This run uses the IHP SG13G2 PDK with a modified .lib file. The gates' delay, capacitance and power values were changed, so the results differ from those of the original IHP SG13G2. The other PDK files (.lef, .gds, wire RC) are unchanged.

File: src/rtl/microwave_pkg.sv
// Shared definitions for the microwave timer controller: cook-state encoding and width.
package microwave_pkg;

  localparam int STATE_W = 2;

  typedef enum logic [STATE_W-1:0] {
    IDLE  = 2'd0,
    COOK  = 2'd1,
    PAUSE = 2'd2,
    DONE  = 2'd3
  } state_t;

endpackage

File: src/rtl/microwave_ctrl_tick_prescaler.sv
// Free-running 0..TICK_DIV-1 counter that pulses wrap on its terminal count while run is high.
module tick_prescaler #(
  parameter int TICK_DIV = 100
) (
  input  logic clk,
  input  logic reset,
  input  logic clr,
  input  logic run,
  output logic wrap
);

  localparam int CNT_W = (TICK_DIV > 1) ? $clog2(TICK_DIV) : 1;
  localparam logic [CNT_W-1:0] LAST = CNT_W'(TICK_DIV - 1);

  logic [CNT_W-1:0] r_count;

  assign wrap = run && (r_count == LAST);

  // Holding (run low) keeps the phase, so a paused cook resumes mid-period.
  always_ff @(posedge clk) begin
    if (reset || clr) begin
      r_count <= '0;
    end else if (run) begin
      r_count <= wrap ? '0 : r_count + CNT_W'(1);
    end
  end

endmodule

File: src/rtl/microwave_ctrl.sv
// Microwave cook sequencer: button edges, cook FSM, tick/load strobes, magnetron and beep.
// Define MWAVE_BEEP_EN to keep the end-of-cook beep; otherwise DONE lasts one cycle and beep is 0.
module microwave_ctrl
  import microwave_pkg::*;
#(
  parameter int TICK_DIV   = 100,
  parameter int BEEP_TICKS = 3
) (
  input  logic               clk,
  input  logic               reset,
  input  logic               set_btn,
  input  logic               start_btn,
  input  logic               stop_btn,
  input  logic               door_closed,
  input  logic               time_zero,
  output logic               timer_load,
  output logic               load_zero,
  output logic               timer_tick,
  output logic               mag_on,
  output logic               beep,
  output logic [STATE_W-1:0] state
);

  if (TICK_DIV < 2 || BEEP_TICKS < 1) begin : g_badParams
    $error("microwave_ctrl: TICK_DIV must be >= 2 and BEEP_TICKS >= 1");
  end

  state_t r_state;
  state_t w_nextState;
  logic   r_setQ, r_startQ, r_stopQ;
  logic   w_setEv, w_startEv, w_stopEv;
  logic   w_startCook, w_cookStay, w_enterDone;
  logic   w_clr, w_run, w_wrap;
  logic   w_load, w_loadZero, w_tick;
  logic   r_timerLoad, r_loadZero, r_timerTick, r_magOn;

  assign w_setEv   = set_btn   & ~r_setQ;
  assign w_startEv = start_btn & ~r_startQ;
  assign w_stopEv  = stop_btn  & ~r_stopQ;

  assign w_startCook = (r_state == IDLE) && !w_setEv && !w_stopEv && w_startEv
                       && door_closed && !time_zero;
  assign w_cookStay  = (r_state == COOK) && door_closed && !w_stopEv && !time_zero;
  assign w_enterDone = (r_state == COOK) && door_closed && !w_stopEv && time_zero;
  assign w_clr       = w_startCook || w_enterDone;

`ifdef MWAVE_BEEP_EN
  assign w_run = w_cookStay || (r_state == DONE);
`else
  assign w_run = w_cookStay;
`endif

  tick_prescaler #(
    .TICK_DIV(TICK_DIV)
  ) u_prescaler (
    .clk  (clk),
    .reset(reset),
    .clr  (w_clr),
    .run  (w_run),
    .wrap (w_wrap)
  );

`ifdef MWAVE_BEEP_EN
  localparam int BEEP_W = $clog2(BEEP_TICKS + 1);
  localparam logic [BEEP_W-1:0] BEEP_MAX  = BEEP_W'(BEEP_TICKS);
  localparam logic [BEEP_W-1:0] BEEP_LAST = BEEP_W'(BEEP_TICKS - 1);

  logic [BEEP_W-1:0] r_beepCnt;
  logic              r_beep;

  always_ff @(posedge clk) begin
    if (reset) begin
      r_beepCnt <= '0;
      r_beep    <= 1'b0;
    end else begin
      r_beep <= (w_nextState == DONE);
      if (w_enterDone) begin
        r_beepCnt <= '0;
      end else if (r_state == DONE && w_wrap && r_beepCnt != BEEP_MAX) begin
        r_beepCnt <= r_beepCnt + BEEP_W'(1);
      end
    end
  end

  assign beep = r_beep;
`else
  assign beep = 1'b0;
`endif

  // Leaving COOK takes priority over the prescaler, so no tick escapes on an exit cycle.
  always_comb begin
    w_nextState = r_state;
    w_load      = 1'b0;
    w_loadZero  = 1'b0;
    w_tick      = 1'b0;
    case (r_state)
      IDLE: begin
        if (w_setEv) begin
          w_load = 1'b1;
        end else if (w_stopEv) begin
          w_load     = 1'b1;
          w_loadZero = 1'b1;
        end else if (w_startCook) begin
          w_nextState = COOK;
        end
      end
      COOK: begin
        if (w_cookStay) begin
          w_tick = w_wrap;
        end else if (w_enterDone) begin
          w_nextState = DONE;
        end else begin
          w_nextState = PAUSE;
        end
      end
      PAUSE: begin
        if (w_stopEv) begin
          w_nextState = IDLE;
          w_load      = 1'b1;
          w_loadZero  = 1'b1;
        end else if (w_startEv && door_closed) begin
          w_nextState = COOK;
        end
      end
      DONE: begin
`ifdef MWAVE_BEEP_EN
        if (w_startEv || w_stopEv || (w_wrap && r_beepCnt == BEEP_LAST)) begin
          w_nextState = IDLE;
        end
`else
        w_nextState = IDLE;
`endif
      end
      default: w_nextState = IDLE;
    endcase
  end

  // Button history resets high so a button held through reset raises no event.
  always_ff @(posedge clk) begin
    if (reset) begin
      r_state     <= IDLE;
      r_setQ      <= 1'b1;
      r_startQ    <= 1'b1;
      r_stopQ     <= 1'b1;
      r_timerLoad <= 1'b0;
      r_loadZero  <= 1'b0;
      r_timerTick <= 1'b0;
      r_magOn     <= 1'b0;
    end else begin
      r_state     <= w_nextState;
      r_setQ      <= set_btn;
      r_startQ    <= start_btn;
      r_stopQ     <= stop_btn;
      r_timerLoad <= w_load;
      r_loadZero  <= w_loadZero;
      r_timerTick <= w_tick;
      r_magOn     <= (w_nextState == COOK);
    end
  end

  assign timer_load = r_timerLoad;
  assign load_zero  = r_loadZero;
  assign timer_tick = r_timerTick;
  assign mag_on     = r_magOn;
  assign state      = r_state;

endmodule
File: config.mk
export PLATFORM = ihp-sg13g2
export DESIGN_NAME = microwave_ctrl
export DESIGN_NICKNAME = d
export VERILOG_FILES = /design/src/rtl/microwave_pkg.sv /design/src/rtl/microwave_ctrl_tick_prescaler.sv /design/src/rtl/microwave_ctrl.sv
export SDC_FILE = /design/constraint.sdc
export NUM_CORES = 1
export LEC_CHECK = 0
export BUFFER_PORTS_ARGS = -buffer_cell sg13g2_buf_2
export CORE_AREA = 18 18 81 84
export CTS_CLUSTER_SIZE = 5
export DETAILED_ROUTE_END_ITERATION = 12
export DIE_AREA = 0 0 99 102
export GPL_TIMING_DRIVEN = 1
export LIB_FILES = /design/modified/sg13g2_stdcell_typ_1p20V_25C.lib
export PLACE_DENSITY = 0.58
export SLEW_MARGIN = 20
export SYNTH_ARGS = -nofsm -noshare
export SYNTH_HDL_FRONTEND = slang
export SYNTH_SLANG_ARGS = --single-unit
File: constraint.sdc
create_clock -name clk -period 1.6 [get_ports clk]
set_clock_uncertainty 0.2 [all_clocks]
set_input_delay 0.08 -clock clk [delete_from_list [all_inputs] [get_ports clk]]
set_output_delay 0.08 -clock clk [all_outputs]
set_load 0.01 [all_outputs]
File: ihp-sg13g2_excerpts/config.mk
# Excerpt of ihp-sg13g2/config.mk
# A value set with ?= is a default, which the design's own settings replace.
export DONT_USE_CELLS += \
sg13g2_lgcp_1 \
sg13g2_sighold \
sg13g2_slgcp_1 \
sg13g2_dfrbp_2
export IO_PLACER_V ?= Metal2
export IO_PLACER_H ?= Metal3
export MIN_ROUTING_LAYER    ?= Metal2
export MAX_ROUTING_LAYER    ?= Metal5
File: ihp-sg13g2_excerpts/tech.lef
# Excerpt of ihp-sg13g2/lef/sg13g2_tech.lef
LAYER Metal1
  TYPE ROUTING ;
  DIRECTION HORIZONTAL ;
  PITCH 0.42 ;
  WIDTH 0.16 ;
END Metal1
LAYER Metal2
  TYPE ROUTING ;
  DIRECTION VERTICAL ;
  PITCH 0.48 ;
  WIDTH 0.20 ;
END Metal2
LAYER Metal3
  TYPE ROUTING ;
  DIRECTION HORIZONTAL ;
  PITCH 0.42 ;
  WIDTH 0.20 ;
END Metal3
LAYER Metal4
  TYPE ROUTING ;
  DIRECTION VERTICAL ;
  PITCH 0.48 ;
  WIDTH 0.20 ;
END Metal4
LAYER Metal5
  TYPE ROUTING ;
  DIRECTION HORIZONTAL ;
  PITCH 0.42 ;
  WIDTH 0.20 ;
END Metal5
# Excerpt of ihp-sg13g2/lef/sg13g2_stdcell.lef
SITE CoreSite
  CLASS CORE ;
  SIZE 0.48 BY 3.78 ;
END CoreSite
File: ihp-sg13g2_excerpts/setRC.tcl
# Excerpt of ihp-sg13g2/setRC.tcl
# Resistance in kohm and capacitance in pF, per um of wire. Final timing uses extracted values instead.
set_layer_rc -layer Metal2 -resistance 2.53519E-03 -capacitance 1.69121E-04
set_layer_rc -layer Metal3 -resistance 1.54329E-03 -capacitance 1.82832E-04
set_layer_rc -layer Metal4 -resistance 6.31424E-04 -capacitance 1.66454E-04
set_layer_rc -layer Metal5 -resistance 6.84051E-04 -capacitance 8.57431E-05
set_wire_rc -signal -resistance 2.07259E-03 -capacitance 1.73072E-04
set_wire_rc -clock -resistance 2.48603E-03 -capacitance 1.44812E-04
File: ihp-sg13g2_excerpts/modified/cells.lib
/* modified .lib (not the original values) */
/* Excerpt of the modified library that the flow read. It holds, for a selection of cell families,
   the type with the most total area after synthesis of run 1. It also covers part of the worst
   setup path after synthesis of run 1. Delay tables are given for some arcs of that path, cut to
   the rows and columns near its slews and loads. Where several tables fit an arc's edges, the
   slowest sets its delay; tables that set no delay on this path are left out. Further tables are
   examples, with their first few index points only. Everything else is left out. */
/* /design/modified/sg13g2_stdcell_typ_1p20V_25C.lib (modified) */
library (sg13g2_stdcell_typ_1p20V_25C) {
  delay_model : table_lookup;
  capacitive_load_unit (1,pf);
  leakage_power_unit : "1pW";
  time_unit : "1ns";
  voltage_unit : "1V";
  input_threshold_pct_fall : 50;
  input_threshold_pct_rise : 50;
  nom_voltage : 1.2;
  output_threshold_pct_fall : 50;
  output_threshold_pct_rise : 50;
  slew_lower_threshold_pct_fall : 20;
  slew_lower_threshold_pct_rise : 20;
  slew_upper_threshold_pct_fall : 80;
  slew_upper_threshold_pct_rise : 80;
  power_lut_template (POWER_7x7ds1) {
    variable_1 : input_transition_time;
    variable_2 : total_output_net_capacitance;
  }
  lu_table_template (TIMING_DELAY_7x7ds1) {
    variable_1 : input_net_transition;
    variable_2 : total_output_net_capacitance;
  }
  power_lut_template (passive_POWER_7x1ds1) {
    variable_1 : input_transition_time;
  }
  cell (sg13g2_a221oi_1) {
    area : 14.5152;
    cell_leakage_power : 249.412;
    pin (Y) {
      direction : "output";
      function : "!((A1*A2)+(B1*B2)+C1)";
      timing () {
        related_pin : "B2";
        timing_sense : negative_unate;
        timing_type : combinational;
        when : "(A1 * !A2 * B1 * !C1)";
        cell_rise (TIMING_DELAY_7x7ds1) {
          index_1 ("0.0186, 0.0966");
          index_2 ("0.001, 0.0234");
          values ( \
            "0.133097, 0.380556", \
            "0.168971, 0.418612" \
          );
        }
      }
      internal_power () {
        related_pin : "C1";
        rise_power (POWER_7x7ds1) {
          index_1 ("0.0186, 0.0966, 0.174");
          index_2 ("0.001, 0.0234");
          values ( \
            "0.00360437, 0.00390657", \
            "0.00346579, 0.00367544", \
            "0.00359597, 0.00368022" \
          );
        }
      }
    }
    pin (A1) {
      direction : "input";
      capacitance : 0.00305555;
      rise_capacitance : 0.00302949;
      fall_capacitance : 0.00308161;
    }
    pin (A2) {
      direction : "input";
      capacitance : 0.00309254;
      rise_capacitance : 0.00314228;
      fall_capacitance : 0.00304282;
    }
    pin (B1) {
      direction : "input";
      capacitance : 0.00301227;
      rise_capacitance : 0.0030037;
      fall_capacitance : 0.00302084;
    }
    pin (B2) {
      direction : "input";
      capacitance : 0.00311121;
      rise_capacitance : 0.00317781;
      fall_capacitance : 0.00304462;
    }
    pin (C1) {
      direction : "input";
      capacitance : 0.00294158;
      rise_capacitance : 0.00302137;
      fall_capacitance : 0.00286178;
    }
  }
  cell (sg13g2_and2_1) {
    area : 9.072;
    cell_leakage_power : 216.048;
    pin (X) {
      direction : "output";
      function : "(A*B)";
      timing () {
        related_pin : "A";
        timing_sense : positive_unate;
        timing_type : combinational;
        cell_rise (TIMING_DELAY_7x7ds1) {
          index_1 ("0.0186, 0.0966, 0.174");
          index_2 ("0.001, 0.0234, 0.039");
          values ( \
            "0.0749162, 0.152643, 0.202027", \
            "0.111291, 0.190117, 0.239415", \
            "0.13516, 0.21492, 0.264474" \
          );
        }
      }
    }
    pin (A) {
      direction : "input";
      capacitance : 0.00305107;
      rise_capacitance : 0.00305324;
      fall_capacitance : 0.00304889;
    }
    pin (B) {
      direction : "input";
      capacitance : 0.00304334;
      rise_capacitance : 0.0031074;
      fall_capacitance : 0.00297929;
    }
  }
  cell (sg13g2_buf_1) {
    area : 7.2576;
    cell_leakage_power : 154.444;
    pin (X) {
      direction : "output";
      function : "A";
    }
    pin (A) {
      direction : "input";
      capacitance : 0.00244446;
      rise_capacitance : 0.00247615;
      fall_capacitance : 0.00241277;
    }
  }
  cell (sg13g2_buf_4) {
    area : 14.5152;
    pin (X) {
      direction : "output";
      function : "A";
      timing () {
        related_pin : "A";
        timing_sense : positive_unate;
        timing_type : combinational;
        cell_fall (TIMING_DELAY_7x7ds1) {
          index_1 ("0.0966, 0.174, 0.3294");
          index_2 ("0.001, 0.0936");
          values ( \
            "0.127802, 0.21127", \
            "0.159392, 0.245531", \
            "0.204344, 0.296684" \
          );
        }
      }
    }
    pin (A) {
      direction : "input";
      capacitance : 0.00399832;
      rise_capacitance : 0.00416794;
      fall_capacitance : 0.00382872;
    }
  }
  cell (sg13g2_dfrbpq_1) {
    area : 48.9888;
    cell_leakage_power : 633.04;
    pin (Q) {
      direction : "output";
      function : "IQ";
      timing () {
        related_pin : "CLK";
        timing_sense : non_unate;
        timing_type : rising_edge;
        cell_rise (TIMING_DELAY_7x7ds1) {
          index_1 ("0.0186, 0.0966");
          index_2 ("0.0234, 0.039");
          values ( \
            "0.190538, 0.22779", \
            "0.223344, 0.260695" \
          );
        }
      }
    }
    pin (CLK) {
      direction : "input";
      capacitance : 0.00238192;
      rise_capacitance : 0.00255364;
      fall_capacitance : 0.00218159;
      internal_power () {
        rise_power (passive_POWER_7x1ds1) {
          index_1 ("0.0186, 0.0966");
          values ( \
            "0.0101631, 0.00980766" \
          );
        }
      }
    }
    pin (D) {
      direction : "input";
      capacitance : 0.00122087;
      rise_capacitance : 0.0012122;
      fall_capacitance : 0.00122956;
    }
    pin (RESET_B) {
      direction : "input";
      capacitance : 0.00437453;
      rise_capacitance : 0.00438307;
      fall_capacitance : 0.00436741;
    }
    ff (IQ,IQN) {
      clear : "RESET_B'";
      clocked_on : "CLK";
      next_state : "D";
    }
  }
  cell (sg13g2_inv_1) {
    area : 5.4432;
    cell_leakage_power : 102.065;
    pin (Y) {
      direction : "output";
      function : "!(A)";
      timing () {
        related_pin : "A";
        timing_sense : negative_unate;
        timing_type : combinational;
        cell_rise (TIMING_DELAY_7x7ds1) {
          index_1 ("0.0186, 0.0966, 0.174");
          index_2 ("0.001, 0.0234");
          values ( \
            "0.0166574, 0.0687665", \
            "0.0322651, 0.103177", \
            "0.040062, 0.130434" \
          );
        }
      }
    }
    pin (A) {
      direction : "input";
      capacitance : 0.00283878;
      rise_capacitance : 0.00289001;
      fall_capacitance : 0.00278755;
    }
  }
  cell (sg13g2_nand2_1) {
    area : 7.2576;
    cell_leakage_power : 83.683;
    pin (Y) {
      direction : "output";
      function : "!(A*B)";
    }
    pin (A) {
      direction : "input";
      capacitance : 0.00349198;
      rise_capacitance : 0.00354244;
      fall_capacitance : 0.00344151;
    }
    pin (B) {
      direction : "input";
      capacitance : 0.00360353;
      rise_capacitance : 0.0037462;
      fall_capacitance : 0.00346084;
    }
  }
  cell (sg13g2_nand4_1) {
    area : 10.8864;
    pin (Y) {
      direction : "output";
      function : "!(A*B*C*D)";
      timing () {
        related_pin : "B";
        timing_sense : negative_unate;
        timing_type : combinational;
        cell_fall (TIMING_DELAY_7x7ds1) {
          index_1 ("0.0186, 0.0966, 0.174");
          index_2 ("0.001, 0.0234");
          values ( \
            "0.0633886, 0.221786", \
            "0.086423, 0.25029", \
            "0.102827, 0.27732" \
          );
        }
      }
    }
    pin (A) {
      direction : "input";
      capacitance : 0.00347395;
      rise_capacitance : 0.00351199;
      fall_capacitance : 0.00343589;
    }
    pin (B) {
      direction : "input";
      capacitance : 0.00364251;
      rise_capacitance : 0.00375945;
      fall_capacitance : 0.00352556;
    }
    pin (C) {
      direction : "input";
      capacitance : 0.00366517;
      rise_capacitance : 0.00379749;
      fall_capacitance : 0.00353286;
    }
    pin (D) {
      direction : "input";
      capacitance : 0.0036292;
      rise_capacitance : 0.00377674;
      fall_capacitance : 0.00348168;
    }
  }
  cell (sg13g2_nor2_1) {
    area : 7.2576;
    cell_leakage_power : 107.801;
    pin (Y) {
      direction : "output";
      function : "!(A+B)";
    }
    pin (A) {
      direction : "input";
      capacitance : 0.00285824;
      rise_capacitance : 0.00283145;
      fall_capacitance : 0.00288503;
    }
    pin (B) {
      direction : "input";
      capacitance : 0.00274392;
      rise_capacitance : 0.0028132;
      fall_capacitance : 0.00267462;
    }
  }
  cell (sg13g2_nor2b_2) {
    area : 12.7008;
    pin (Y) {
      direction : "output";
      function : "!(A+!B_N)";
      timing () {
        related_pin : "B_N";
        timing_sense : positive_unate;
        timing_type : combinational;
        cell_rise (TIMING_DELAY_7x7ds1) {
          index_1 ("0.0966, 0.174, 0.3294");
          index_2 ("0.001, 0.0468");
          values ( \
            "0.120082, 0.259691", \
            "0.146085, 0.286511", \
            "0.184263, 0.326336" \
          );
        }
      }
    }
    pin (A) {
      direction : "input";
      capacitance : 0.00533135;
      rise_capacitance : 0.0054783;
      fall_capacitance : 0.00518441;
    }
    pin (B_N) {
      direction : "input";
      capacitance : 0.00251964;
      rise_capacitance : 0.00256152;
      fall_capacitance : 0.00247776;
    }
  }
  cell (sg13g2_o21ai_1) {
    area : 9.072;
    cell_leakage_power : 129.173;
    pin (Y) {
      direction : "output";
      function : "!((A1+A2)*B1)";
      timing () {
        related_pin : "A1";
        timing_sense : negative_unate;
        timing_type : combinational;
        cell_rise (TIMING_DELAY_7x7ds1) {
          index_1 ("0.0186, 0.0966, 0.174");
          index_2 ("0.001, 0.0234, 0.039");
          values ( \
            "0.0648363, 0.216918, 0.321054", \
            "0.0924879, 0.248351, 0.352762", \
            "0.110467, 0.275252, 0.380045" \
          );
        }
      }
      internal_power () {
        related_pin : "B1";
        rise_power (POWER_7x7ds1) {
          index_1 ("0.0186, 0.0966, 0.174");
          index_2 ("0.001, 0.0234, 0.039");
          values ( \
            "0.00179519, 0.00233957, 0.00233149", \
            "0.00163261, 0.00208938, 0.00213069", \
            "0.00178979, 0.00193604, 0.00208058" \
          );
        }
      }
    }
    pin (A1) {
      direction : "input";
      capacitance : 0.00411329;
      rise_capacitance : 0.0042263;
      fall_capacitance : 0.00400028;
    }
    pin (A2) {
      direction : "input";
      capacitance : 0.00407553;
      rise_capacitance : 0.0043036;
      fall_capacitance : 0.00384747;
    }
    pin (B1) {
      direction : "input";
      capacitance : 0.00391575;
      rise_capacitance : 0.00402554;
      fall_capacitance : 0.00380596;
    }
  }
  cell (sg13g2_or3_1) {
    area : 12.7008;
    cell_leakage_power : 136.554;
    pin (X) {
      direction : "output";
      function : "(A+B+C)";
      timing () {
        related_pin : "B";
        timing_sense : positive_unate;
        timing_type : combinational;
        cell_fall (TIMING_DELAY_7x7ds1) {
          index_1 ("0.0186, 0.0966");
          index_2 ("0.001, 0.0234");
          values ( \
            "0.172944, 0.274177", \
            "0.210967, 0.312561" \
          );
        }
      }
    }
    pin (A) {
      direction : "input";
      capacitance : 0.00306119;
      rise_capacitance : 0.00307368;
      fall_capacitance : 0.00304872;
    }
    pin (B) {
      direction : "input";
      capacitance : 0.0029826;
      rise_capacitance : 0.00302597;
      fall_capacitance : 0.00293924;
    }
    pin (C) {
      direction : "input";
      capacitance : 0.00283563;
      rise_capacitance : 0.00294928;
      fall_capacitance : 0.002722;
    }
  }
  cell (sg13g2_tiehi) {
    area : 7.2576;
    cell_leakage_power : 73.7439;
    pin (L_HI) {
      direction : "output";
      function : "1";
    }
  }
}
Results with the modified .lib:
# Use of the excerpt's cells after synthesis of run 1
# lib_cell n area_um2
set synth_cell_usage {}
lappend synth_cell_usage {dfrbpq_1 16 783.8}
lappend synth_cell_usage {a221oi_1 7 101.6}
lappend synth_cell_usage {o21ai_1 7 63.5}
lappend synth_cell_usage {or3_1 4 50.8}
lappend synth_cell_usage {nand2_1 6 43.5}
lappend synth_cell_usage {nand4_1 4 43.5}
lappend synth_cell_usage {and2_1 4 36.3}
lappend synth_cell_usage {nor2_1 5 36.3}
lappend synth_cell_usage {inv_1 5 27.2}
lappend synth_cell_usage {buf_1 2 14.5}
lappend synth_cell_usage {buf_4 1 14.5}
lappend synth_cell_usage {nor2b_2 1 12.7}
lappend synth_cell_usage {tiehi 1 7.3}
lappend synth_cell_usage {{other types (12)} 26 259.3}
lappend synth_cell_usage {{all cells} 89 1495.0}

# Slew, load and delay along the worst setup path after synthesis of run 1
# OpenSTA, ideal clock, no wires.
dict set report synth_launch {
  path_kind {register to register}
  launch_clock_arrival_ns 0.0000
}
# lib_cell arc edge_in_out input_transition_ns output_load_pF arc_delay_ns t_out_ns
set synth_arcs {}
lappend synth_arcs {dfrbpq_1 {CLK -> Q} {rise -> rise} 0.0000 0.0297 0.1978 0.1978}
lappend synth_arcs {nor2b_2 {B_N -> Y} {rise -> rise} 0.1105 0.0075 0.1447 0.3425}
lappend synth_arcs {nand4_1 {B -> Y} {rise -> fall} 0.0624 0.0068 0.1179 0.4604}
lappend synth_arcs {buf_4 {A -> X} {fall -> fall} 0.1018 0.0317 0.1577 0.6181}
lappend synth_arcs {or3_1 {B -> X} {fall -> fall} 0.0526 0.0030 0.1988 0.8168}
lappend synth_arcs {a221oi_1 {B2 -> Y} {fall -> rise} 0.0470 0.0012 0.1485 0.9653}
dict set report synth_path_end {
  t_arrival_ns 0.9653
  required_time_ns 1.2760
  slack_ns 0.3106
}

Results with the modified .lib:
==> flow_summary.json, run 1 <==
{
  "seq_area_frac_synth_pct": 52.43,
  "grt_first_pass_wirelength_um": 4442,
  "clockBufferDepth": 2,
  "hold_class": "flip-flop to flip-flop",
  "drcViolationCount": 0,
  "min_period_ns": 1.434,
  "numPortBuffers": 12,
  "seq_power_share_pct": 73.2,
  "synth_common_cells": "dfrbpq_1 (16), a221oi_1 (7), o21ai_1 (7)",
  "ir_worst_vdd_uv": 3780,
  "pwr-share-clk_pct": 20.1,
  "cts-root-buf": "buf_2",
  "dieArea_um2": 10100,
  "vias": 737,
  "synth_top_area_share_pct": 52.43,
  "drive_gt1_share_pct": 15.27,
  "max_freq_ghz": 0.6974,
  "swShare_pct": 15.43,
  "top_layer": "Metal4",
  "wirelength_um": 2543,
  "htreeDepth": 2,
  "core-area_um2": 4010,
  "nFillCells": 247,
  "synth_ff_type": "dfrbpq_1",
  "synth_comb_area_leader": "simple AND/OR/NAND/NOR gates",
  "p_sw_mw": 0.1049,
  "layout_setup_ws_ns": 0.1660,
  "synth-xor-area-share_pct": 0,
  "taps": 0,
  "gr-total-overflow": 0,
  "grt_pass1_vias": 804,
  "r2r-end": "u_prescaler.r_count[2]$_SDFFE_PP0P_",
  "grt_max_degree": 9,
  "synth_cells": 89,
  "period_share_pct": 89.62,
  "slew_headroom_pct": 86.46,
  "via_per_inst": 5.626,
  "multiInputGateArea_um2": 640.5,
  "p_per_area_nw_per_um2": 355.4,
  "critPathKind": "input pin to flip-flop",
  "syn_area_per_cell_um2": 16.80,
  "hold_viol_final": 0,
  "syn_to_final_growth_pct": 27.91,
  "status": "finished clean",
  "synthMuxAreaShare_pct": 0,
  "clock_latency_ns": 0.24,
  "rsz0062_at_grt": "false",
  "wl_metal4_um": 4,
  "cp-endpoint": "u_prescaler.r_count[2]$_SDFFE_PP0P_",
  "power.share.combinational_pct": 6.7,
  "yosys_warnings": 1,
  "mappedNetlistArea_um2": 1495,
  "rows": 17,
  "worst_setup_path_end_kind": "flip-flop",
  "hpwl_um": 1909,
  "rr_worst_depth": 6,
  "dpl_cell_area_um2": 1706,
  "clk_pin_slew_ns": 0.06,
  "dieWidth_um": 99,
  "register_area_um2": 783.8,
  "post_drt_wl_per_cell_um": 19.41,
  "gp_congestion": 0.4869,
  "startpoint": "stop_btn",
  "wl_metal3_um": 1153,
  "fp.dieH_um": 102,
  "tns_ns": 0,
  "ios": 14,
  "yosysUniqueCellTypes": 25,
  "place_ws_ns": 0.1804,
  "design_area_um2": 1912,
  "drv_slew": 0,
  "cp.required_ns": 1.52,
  "p_int_mw": 0.5746,
  "finalSetupViolations": 0,
  "worstMarginPinSlew_ns": 0.3396,
  "drtPass1Iterations": 4,
  "synth_compound_area_share_pct": 13.83,
  "yosysMostFrequentCell": "dfrbpq_1",
  "cts.repair.resized": 0,
  "drt_iter0_drc": 42,
  "leakage_nw": 176.4,
  "drv_cap": 0,
  "cts_tree": "done",
  "synth_simple_gate_area_share_pct": 29.01,
  "cp-start-kind": "input pin",
  "r2r_setup_slack_ns": 0.27,
  "cts_sinks": 16,
  "worstPathArrival_ns": 1.35,
  "wl_metal2_um": 1385,
  "cp_max_fo": 7,
  "gr-usage-all-layers_pct": 4.099,
  "yosysTopAreaCell": "dfrbpq_1",
  "drv_fanout": 0,
  "postRouteAntennaNets": 0,
  "ys_seq_elements": 16,
  "final_nets": 140,
  "start_util_pct": 37.29,
  "grt_antenna_before_repair": 0,
  "ys_top_cells_by_area": "dfrbpq_1 (52%), a221oi_1 (6.8%), o21ai_1 (4.2%)",
  "diodes": 0,
  "reg2reg_from": "state[0]$_SDFF_PP0_",
  "numCtsBuffers": 5
}
[timing repair]
item,4_1_cts,5_1_grt
hold buffers,9,0
endpoints found under the setup margin,0,2
setup buffers,0,1
endpoints found under the hold margin,10,0
[cell usage in the layout, fill, tap and decap left out]
cell           count
or3_1              4
buf_1              3
nand2b_1           3
nor2b_2            1
nor4_1             2
nand4_1            4
a21oi_1            1
nor2b_1            4
dlygate4sd3_1      9
nand3b_1           2
inv_1              5
a221oi_1           7
tiehi             16
nor3_1             3
nand3_1            2
tielo              1
buf_2             17
nand2b_2           1
and3_1             1
and2_1             4
buf_4              1
or2_1              3
o21ai_1            7
nor2_1             5
dfrbpq_1          16
nand2_1            6
a22oi_1            3
[metal layers]
metal,vias up,GRT usage [%]
Metal3,2,7.246
Metal4,0,0
Metal5,-,0
Metal1,401,-
Metal2,334,9.309
[worst max-delay path, stage by stage]
cell and delay (ns):
dlygate4sd3_1 0.46, buf_2 0.12, nand2b_2 0.06, nand4_1 0.11, buf_4 0.14, buf_1 0.12, nand3b_1 0.11, a221oi_1 0.16
[worst min-delay path by stage]
stage,from,end,depth (start not counted)
finish,u_prescaler.r_count[0]$_SDFFE_PP0P_,u_prescaler.r_count[0]$_SDFFE_PP0P_,2
global route,state[0]$_SDFF_PP0_,timer_load$_SDFF_PP0_,1
CTS,door_closed,timer_tick$_SDFF_PP0_,5
detailed placement,set_btn,r_setQ$_SDFF_PP1_,2
global placement,start_btn,r_startQ$_SDFF_PP1_,2
floorplan,reset,load_zero$_SDFF_PP0_,1
[cell families (layout without fill, tap and decap cells)]
logic type	Yosys count	after routing
AND/OR/NAND/NOR	45	45
AO/OA/AOI/OAI	18	18
flip-flops	16	16
buffers and inverters	8	35
other	2	17
[state kept, by name, summed over array words and instances, names as in the netlist]
name / cells
u_prescaler.r_count: 7
r_setQ: 1
timer_load: 1
r_startQ: 1
mag_on: 1
load_zero: 1
r_stopQ: 1
timer_tick: 1
state: 2
[power by group through the flow]
| stage | registers, mW | clock network (mW) | logic [mW] |
|---|---|---|---|
| finish | 0.497 | 0.137 | 0.0456 |
| global route | 0.496 | 0.165 | 0.0515 |
| CTS | 0.497 | 0.144 | 0.0452 |
| detailed placement | 0.506 | 0 | 0.0327 |
| global placement | 0.505 | 0 | 0.0323 |
| floorplan | 0.506 | 0 | 0.0186 |
[through the flow]
| stage | utilization [%] | power, mW | hold WS (ns) | instances |
|---|---|---|---|---|
| after CTS | 47.33 | 0.6860 | 0.1167 | 130 |
| after global routing | 47.69 | 0.7120 | 0.1472 | 131 |
| final | 47.69 | 0.6797 | 0.1199 | 131 |
| after global placement | 42.53 | 0.5378 | 0.09374 | 116 |
| after detailed placement | 42.53 | 0.5384 | 0.09940 | 116 |
| after floorplan | - | 0.5245 | -0.06366 | 104 |
[layout make-up]
class	count	area share, %
Clock buffer	5	2.372
Inverter	5	1.423
Multi-Input combinational cell	63	33.49
Sequential cell	16	40.99
Tie cell	17	6.452
Timing Repair Buffer	25	15.28
Power figures use the tool's default switching activity.
==> inputs of run 2 (changes only) <==
--- a/config.mk
+++ b/config.mk
@@ -5,7 +5,9 @@
 export SDC_FILE = /design/constraint.sdc
 export NUM_CORES = 1
 export LEC_CHECK = 0
+export ABC_AREA = 1
 export BUFFER_PORTS_ARGS = -buffer_cell sg13g2_buf_2
+export CAP_MARGIN = 10
 export CORE_AREA = 18 18 81 84
 export CTS_CLUSTER_SIZE = 5
 export DETAILED_ROUTE_END_ITERATION = 12
Results with the modified .lib:
==> run 2 against run 1 <==
Net effect: combinational power is 24% lower; synthesized area is 0.12% lower; final cell count is 9.2% higher; register-to-register slack better by 0.05 ns; synthesized cell count is 19% higher; global-route usage is 0.20 points lower; non-clock buffer count is 7 lower; clock-buffer cell count stayed put; wire length is 4.9% lower; largest cell class unchanged; total power is 1.5% lower; flip-flop and latch count stayed put; first-iteration DRC count is 17% lower.
==> flow_summary.json, run 2 <==
{
  "status": "finished clean",
  "slew_headroom_pct": 86.87,
  "largest-register": "u_prescaler.r_count",
  "taps": 0,
  "drv_fanout": 0,
  "hold_class": "flip-flop to flip-flop",
  "syn_to_final_growth_pct": 23.69,
  "syn_area_per_cell_um2": 14.09,
  "diodes": 0,
  "yosysTopAreaCell": "dfrbpq_1",
  "via_per_inst": 4.937,
  "vias": 706,
  "leakage_nw": 177.2,
  "seq_area_frac_synth_pct": 52.49,
  "synth_cells": 106,
  "drive_gt1_share_pct": 13.29,
  "drv_slew": 0,
  "dieWidth_um": 99,
  "synth_ff_type": "dfrbpq_1",
  "cts-root-buf": "buf_2",
  "synth_top_area_share_pct": 52.49,
  "drcViolationCount": 0,
  "period_share_pct": 90.16,
  "hpwl_um": 1895,
  "fp.dieH_um": 102,
  "clk_pin_slew_ns": 0.06,
  "grt_antenna_before_repair": 0,
  "swShare_pct": 15.08,
  "synth_common_cells": "inv_1 (20), nand2_1 (19), dfrbpq_1 (16)",
  "pwr-share-clk_pct": 20.6,
  "cts.repair.resized": 0,
  "postRouteAntennaNets": 0,
  "numCtsBuffers": 5,
  "start_util_pct": 37.24,
  "gr-total-overflow": 0,
  "finalSetupViolations": 0,
  "max_freq_ghz": 0.6932,
  "p_int_mw": 0.5686,
  "yosysMostFrequentCell": "inv_1",
  "p_sw_mw": 0.1010,
  "critPathKind": "input pin to flip-flop",
  "p_per_area_nw_per_um2": 362.6,
  "drv_cap": 0,
  "hold_viol_final": 0,
  "yosys_warnings": 1,
  "ir_worst_vdd_uv": 2221,
  "yosysUniqueCellTypes": 19,
  "ys_top_cells_by_area": "dfrbpq_1 (52%), nand2_1 (9.2%), inv_1 (7.3%)",
  "cts_tree": "done",
  "dieArea_um2": 10100,
  "finalPower_mw": 0.6697,
  "largest_reg_flops": 7,
  "htreeDepth": 2,
  "worst_setup_path_end_kind": "flip-flop",
  "ios": 14,
  "rsz0062_at_grt": "false",
  "final_core_util_pct": 46.06,
  "cts_sinks": 16,
  "gp_congestion": 0.4494,
  "worstMarginPinSlew_ns": 0.3293,
  "cp.required_ns": 1.55,
  "clockBufferDepth": 2,
  "drt_iter0_drc": 35,
  "worstPathArrival_ns": 1.39,
  "grt_max_degree": 9,
  "drtPass1Iterations": 4,
  "tns_ns": 0,
  "cp_max_fo": 8,
  "power.share.combinational_pct": 5.2,
  "gr-usage-all-layers_pct": 3.901,
  "seq_power_share_pct": 74.2,
  "grt_first_pass_wirelength_um": 4075,
  "cp-start-kind": "input pin",
  "final_nets": 152,
  "final_cell_mix": "inv_1 (20), nand2_1 (19), buf_2 (17)",
  "numPortBuffers": 12,
  "min_period_ns": 1.443,
  "grt_pass1_vias": 703,
  "clock_latency_ns": 0.25,
  "rows": 17,
  "mostFrequentLayoutCell": "inv_1",
  "post_drt_wl_per_cell_um": 16.91,
  "wirelength_um": 2418,
  "core-area_um2": 4010,
  "ys_seq_elements": 16,
  "mappedNetlistArea_um2": 1493
}
[run 2: area by class of cell]
class	instances	area (um^2)
inverter	21	119.8
fill	252	2163
tie	17	123.4
sequential	16	783.8
multi-input combinational	66	567.9
clock buffer	5	45.36
timing repair buffer	18	206.8
[run 2: routing by layer]
metal / wire length (um) / GRT usage [%] / vias to the layer above
Metal4: 83 / 0 / 0
Metal1: - / - / 398
Metal3: 1060 / 6.057 / 15
Metal5: 0 / 0 / -
Metal2: 1275 / 9.920 / 293
[run 2: repair_timing]
item | 4_1_cts | 5_1_grt
endpoints found under the hold margin | 16 | 0
setup buffers | 0 | 0
hold buffers | 6 | 0
[run 2: final timing paths]
kind	startpoint	slack, ns	cells after the start	endpoint
worst max-delay path	stop_btn	0.16	9	u_prescaler.r_count[6]$_SDFFE_PP0P_
worst max register to register	state[1]$_SDFF_PP0_	0.32	7	u_prescaler.r_count[6]$_SDFFE_PP0P_
worst min-delay path	u_prescaler.r_count[4]$_SDFFE_PP0P_	0.12	3	timer_tick$_SDFF_PP0_
worst min register to register	u_prescaler.r_count[4]$_SDFFE_PP0P_	0.12	3	timer_tick$_SDFF_PP0_
[run 2: power groups by stage]
stage                     clock, mW  sequential (mW)  combinational, mW
after global routing          0.160            0.496             0.0397
after floorplan                   0            0.506             0.0148
final                         0.138            0.497             0.0348
after detailed placement          0            0.506             0.0255
after global placement            0            0.505             0.0255
after CTS                     0.143            0.497             0.0343
[run 2: kinds of logic after synthesis]
group                  synth area share (%)
flip-flops                            52.49
XOR/XNOR                              1.944
other                                0.9721
buffers and inverters                 8.505
AND/OR/NAND/NOR                       33.05
AO/OA/AOI/OAI                         3.038
[run 2: per-stage QoR]
| step | hold slack (ns) | cell area [um^2] | setup WS, ns | cells |
|---|---|---|---|---|
| floorplan | -0.06448 | 1602 | 0.5155 | 121 |
| global placement | 0.05464 | 1704 | 0.3687 | 132 |
| detailed placement | 0.04901 | 1704 | 0.3558 | 132 |
| CTS | 0.1161 | 1847 | 0.1816 | 143 |
| global route | 0.1488 | 1847 | 0.07909 | 143 |
| finish | 0.1158 | 1847 | 0.1574 | 143 |
[run 2: worst max-delay path: stages]
cell and delay (ns):
dlygate4sd3_1 0.47, buf_2 0.10, inv_1 0.03, nor2_1 0.08, nor3_2 0.30, nand3_1 0.16
nand2_1 0.06, nand2_1 0.05, nor2b_1 0.05
==> inputs of run 3 (changes only) <==
==> constraint.sdc (replaced) <==
create_clock -name clk -period 1.6 [get_ports clk]
set_clock_uncertainty 0.2 [all_clocks]
set_input_delay 0.32 -clock clk [delete_from_list [all_inputs] [get_ports clk]]
set_output_delay 0.32 -clock clk [all_outputs]
set_load 0.01 [all_outputs]
Results with the modified .lib:
==> run 3 against run 2 <==
Net effect: total power is 1.6% lower; largest cell class unchanged; via count is 1.6% lower; global-route usage is 0.25 points lower; worst hold slack worse by 0.074 ns; sequential share of layout area is 2.4 points higher; worst setup slack better by 0.18 ns; clock power hardly changed; non-clock buffer count is 6 lower; highest routed layer unchanged.
==> flow_summary.json, run 3 (synthesis gave the netlist of run 2 again) <==
{
  "final_nets": 146,
  "top_layer": "Metal4",
  "core-area_um2": 4010,
  "rows": 17,
  "clk_pin_slew_ns": 0.06,
  "cts_sinks": 16,
  "gr-total-overflow": 0,
  "drtPass1Iterations": 4,
  "hold_class": "input pin to flip-flop",
  "hold_path.startpoint": "reset",
  "clock_latency_ns": 0.23,
  "clockBufferDepth": 2,
  "finalSetupViolations": 0,
  "worst_path_max_delay_cell": "nor3_2",
  "max_freq_ghz": 0.7896,
  "largest-register": "u_prescaler.r_count",
  "hold_ws_ns": 0.04229,
  "largest_reg_flops": 7,
  "wl_metal2_um": 1344,
  "rsz0062_at_grt": "false",
  "hold_viol_final": 0,
  "taps": 0,
  "rr_worst_depth": 5,
  "drcViolationCount": 0,
  "grt_antenna_before_repair": 0,
  "grt_pass1_vias": 684,
  "diodes": 0,
  "r2r_setup_slack_ns": 0.33,
  "postCtsSetupRepairBufs": 0,
  "htreeDepth": 2,
  "cp-start-kind": "flip-flop",
  "numCtsBuffers": 5,
  "syn_to_final_growth_pct": 17.13,
  "startpoint": "state[0]$_SDFF_PP0_",
  "worstMarginPinSlew_ns": 0.2975,
  "gp_congestion": 0.4496,
  "status": "finished clean",
  "cp.required_ns": 1.53,
  "cts-root-buf": "buf_2",
  "tns_ns": 0,
  "final_cell_mix": "inv_1 (20), nand2_1 (19), buf_2 (17)",
  "worst_setup_path_end_kind": "flip-flop",
  "gr-usage-all-layers_pct": 3.650,
  "cts_tree": "done",
  "dieArea_um2": 10100,
  "wl_metal3_um": 1029,
  "reg2reg_from": "state[0]$_SDFF_PP0_",
  "ir_worst_vdd_uv": 1464,
  "worstPathArrival_ns": 1.20,
  "leakage_nw": 182.9,
  "wirelength_um": 2403,
  "worstPathCellList": "nand3_1 > nor3_2 > nand2_1 > xnor2_1 > nor2_1",
  "fp.dieH_um": 102,
  "cpPeakStageDelay_ns": 0.28,
  "wl_metal4_um": 29,
  "cp_max_fo": 8,
  "ios": 14,
  "mostFrequentLayoutCell": "inv_1",
  "period_share_pct": 79.15,
  "drv_slew": 0,
  "post_drt_wl_per_cell_um": 17.54,
  "postRouteAntennaNets": 0,
  "min_path_cells": 2,
  "p_per_area_nw_per_um2": 376.9,
  "via_per_inst": 5.073,
  "grt_first_pass_wirelength_um": 3902,
  "vias": 695,
  "start_util_pct": 37.24,
  "drt_iter0_drc": 41,
  "grt_max_degree": 9,
  "hpwl_um": 1965,
  "drv_fanout": 0,
  "holdBufCountCts": 0,
  "drv_cap": 0,
  "nFillCells": 263,
  "cts.repair.resized": 0,
  "critPathKind": "flip-flop to flip-flop",
  "numPortBuffers": 12,
  "slew_headroom_pct": 88.13,
  "drive_gt1_share_pct": 13.87,
  "min_period_ns": 1.266,
  "dieWidth_um": 99
}
==> run 3: cell types whose count changed in the layout (fill, tap and decap cells not counted), sizes merged <==
cell         before  now
dlygate4sd3       6    0
==> run 3: cell type report <==
cell class | count | area (um^2) | share of cell area, %
Clock buffer | 5 | 45.36 | 2.593
Inverter | 21 | 119.8 | 6.846
Multi-Input combinational cell | 66 | 567.9 | 32.47
Sequential cell | 16 | 783.8 | 44.81
Tie cell | 17 | 123.4 | 7.054
Timing Repair Buffer | 12 | 108.9 | 6.224
==> run 3: final timing paths <==
path	end
max	u_prescaler.r_count[4]$_SDFFE_PP0P_
min reg2reg	u_prescaler.r_count[0]$_SDFFE_PP0P_
min	timer_tick$_SDFF_PP0_
max reg2reg	u_prescaler.r_count[4]$_SDFFE_PP0P_
==> run 3: stage by stage <==
step / std cells / total power [mW] / setup slack [ns] / area [um^2] / util, %
after detailed placement: 132 / 0.5315 / 0.1639 / 1704 / 42.49
after global placement: 132 / 0.5308 / 0.1681 / 1704 / 42.49
after CTS: 137 / 0.6641 / 0.3350 / 1749 / 43.62
after floorplan: 121 / 0.5207 / 0.4105 / 1602 / -
after global routing: 137 / 0.6863 / 0.2179 / 1749 / 43.62
final: 137 / 0.6593 / 0.3335 / 1749 / 43.62
==> run 3: power breakdown <==
| group | internal, mW | switching, mW |
|---|---|---|
| registers | 0.496 | 0.00157 |
| logic | 0.00802 | 0.0185 |
| clock network | 0.0576 | 0.0777 |
==> run 3: metal layers <==
layer | vias to the layer above | global-route usage (%)
Metal5 | - | 0
Metal4 | 0 | 0
Metal3 | 10 | 5.574
Metal2 | 300 | 9.403
Metal1 | 385 | -
==> run 3: critical path, delay by kind of cell, from the launching register on <==
family                    cells  cell delay, ns
DFF                           1            0.21
xor gates and xnor gates      1            0.13
and+or+nand+nor               4            0.62
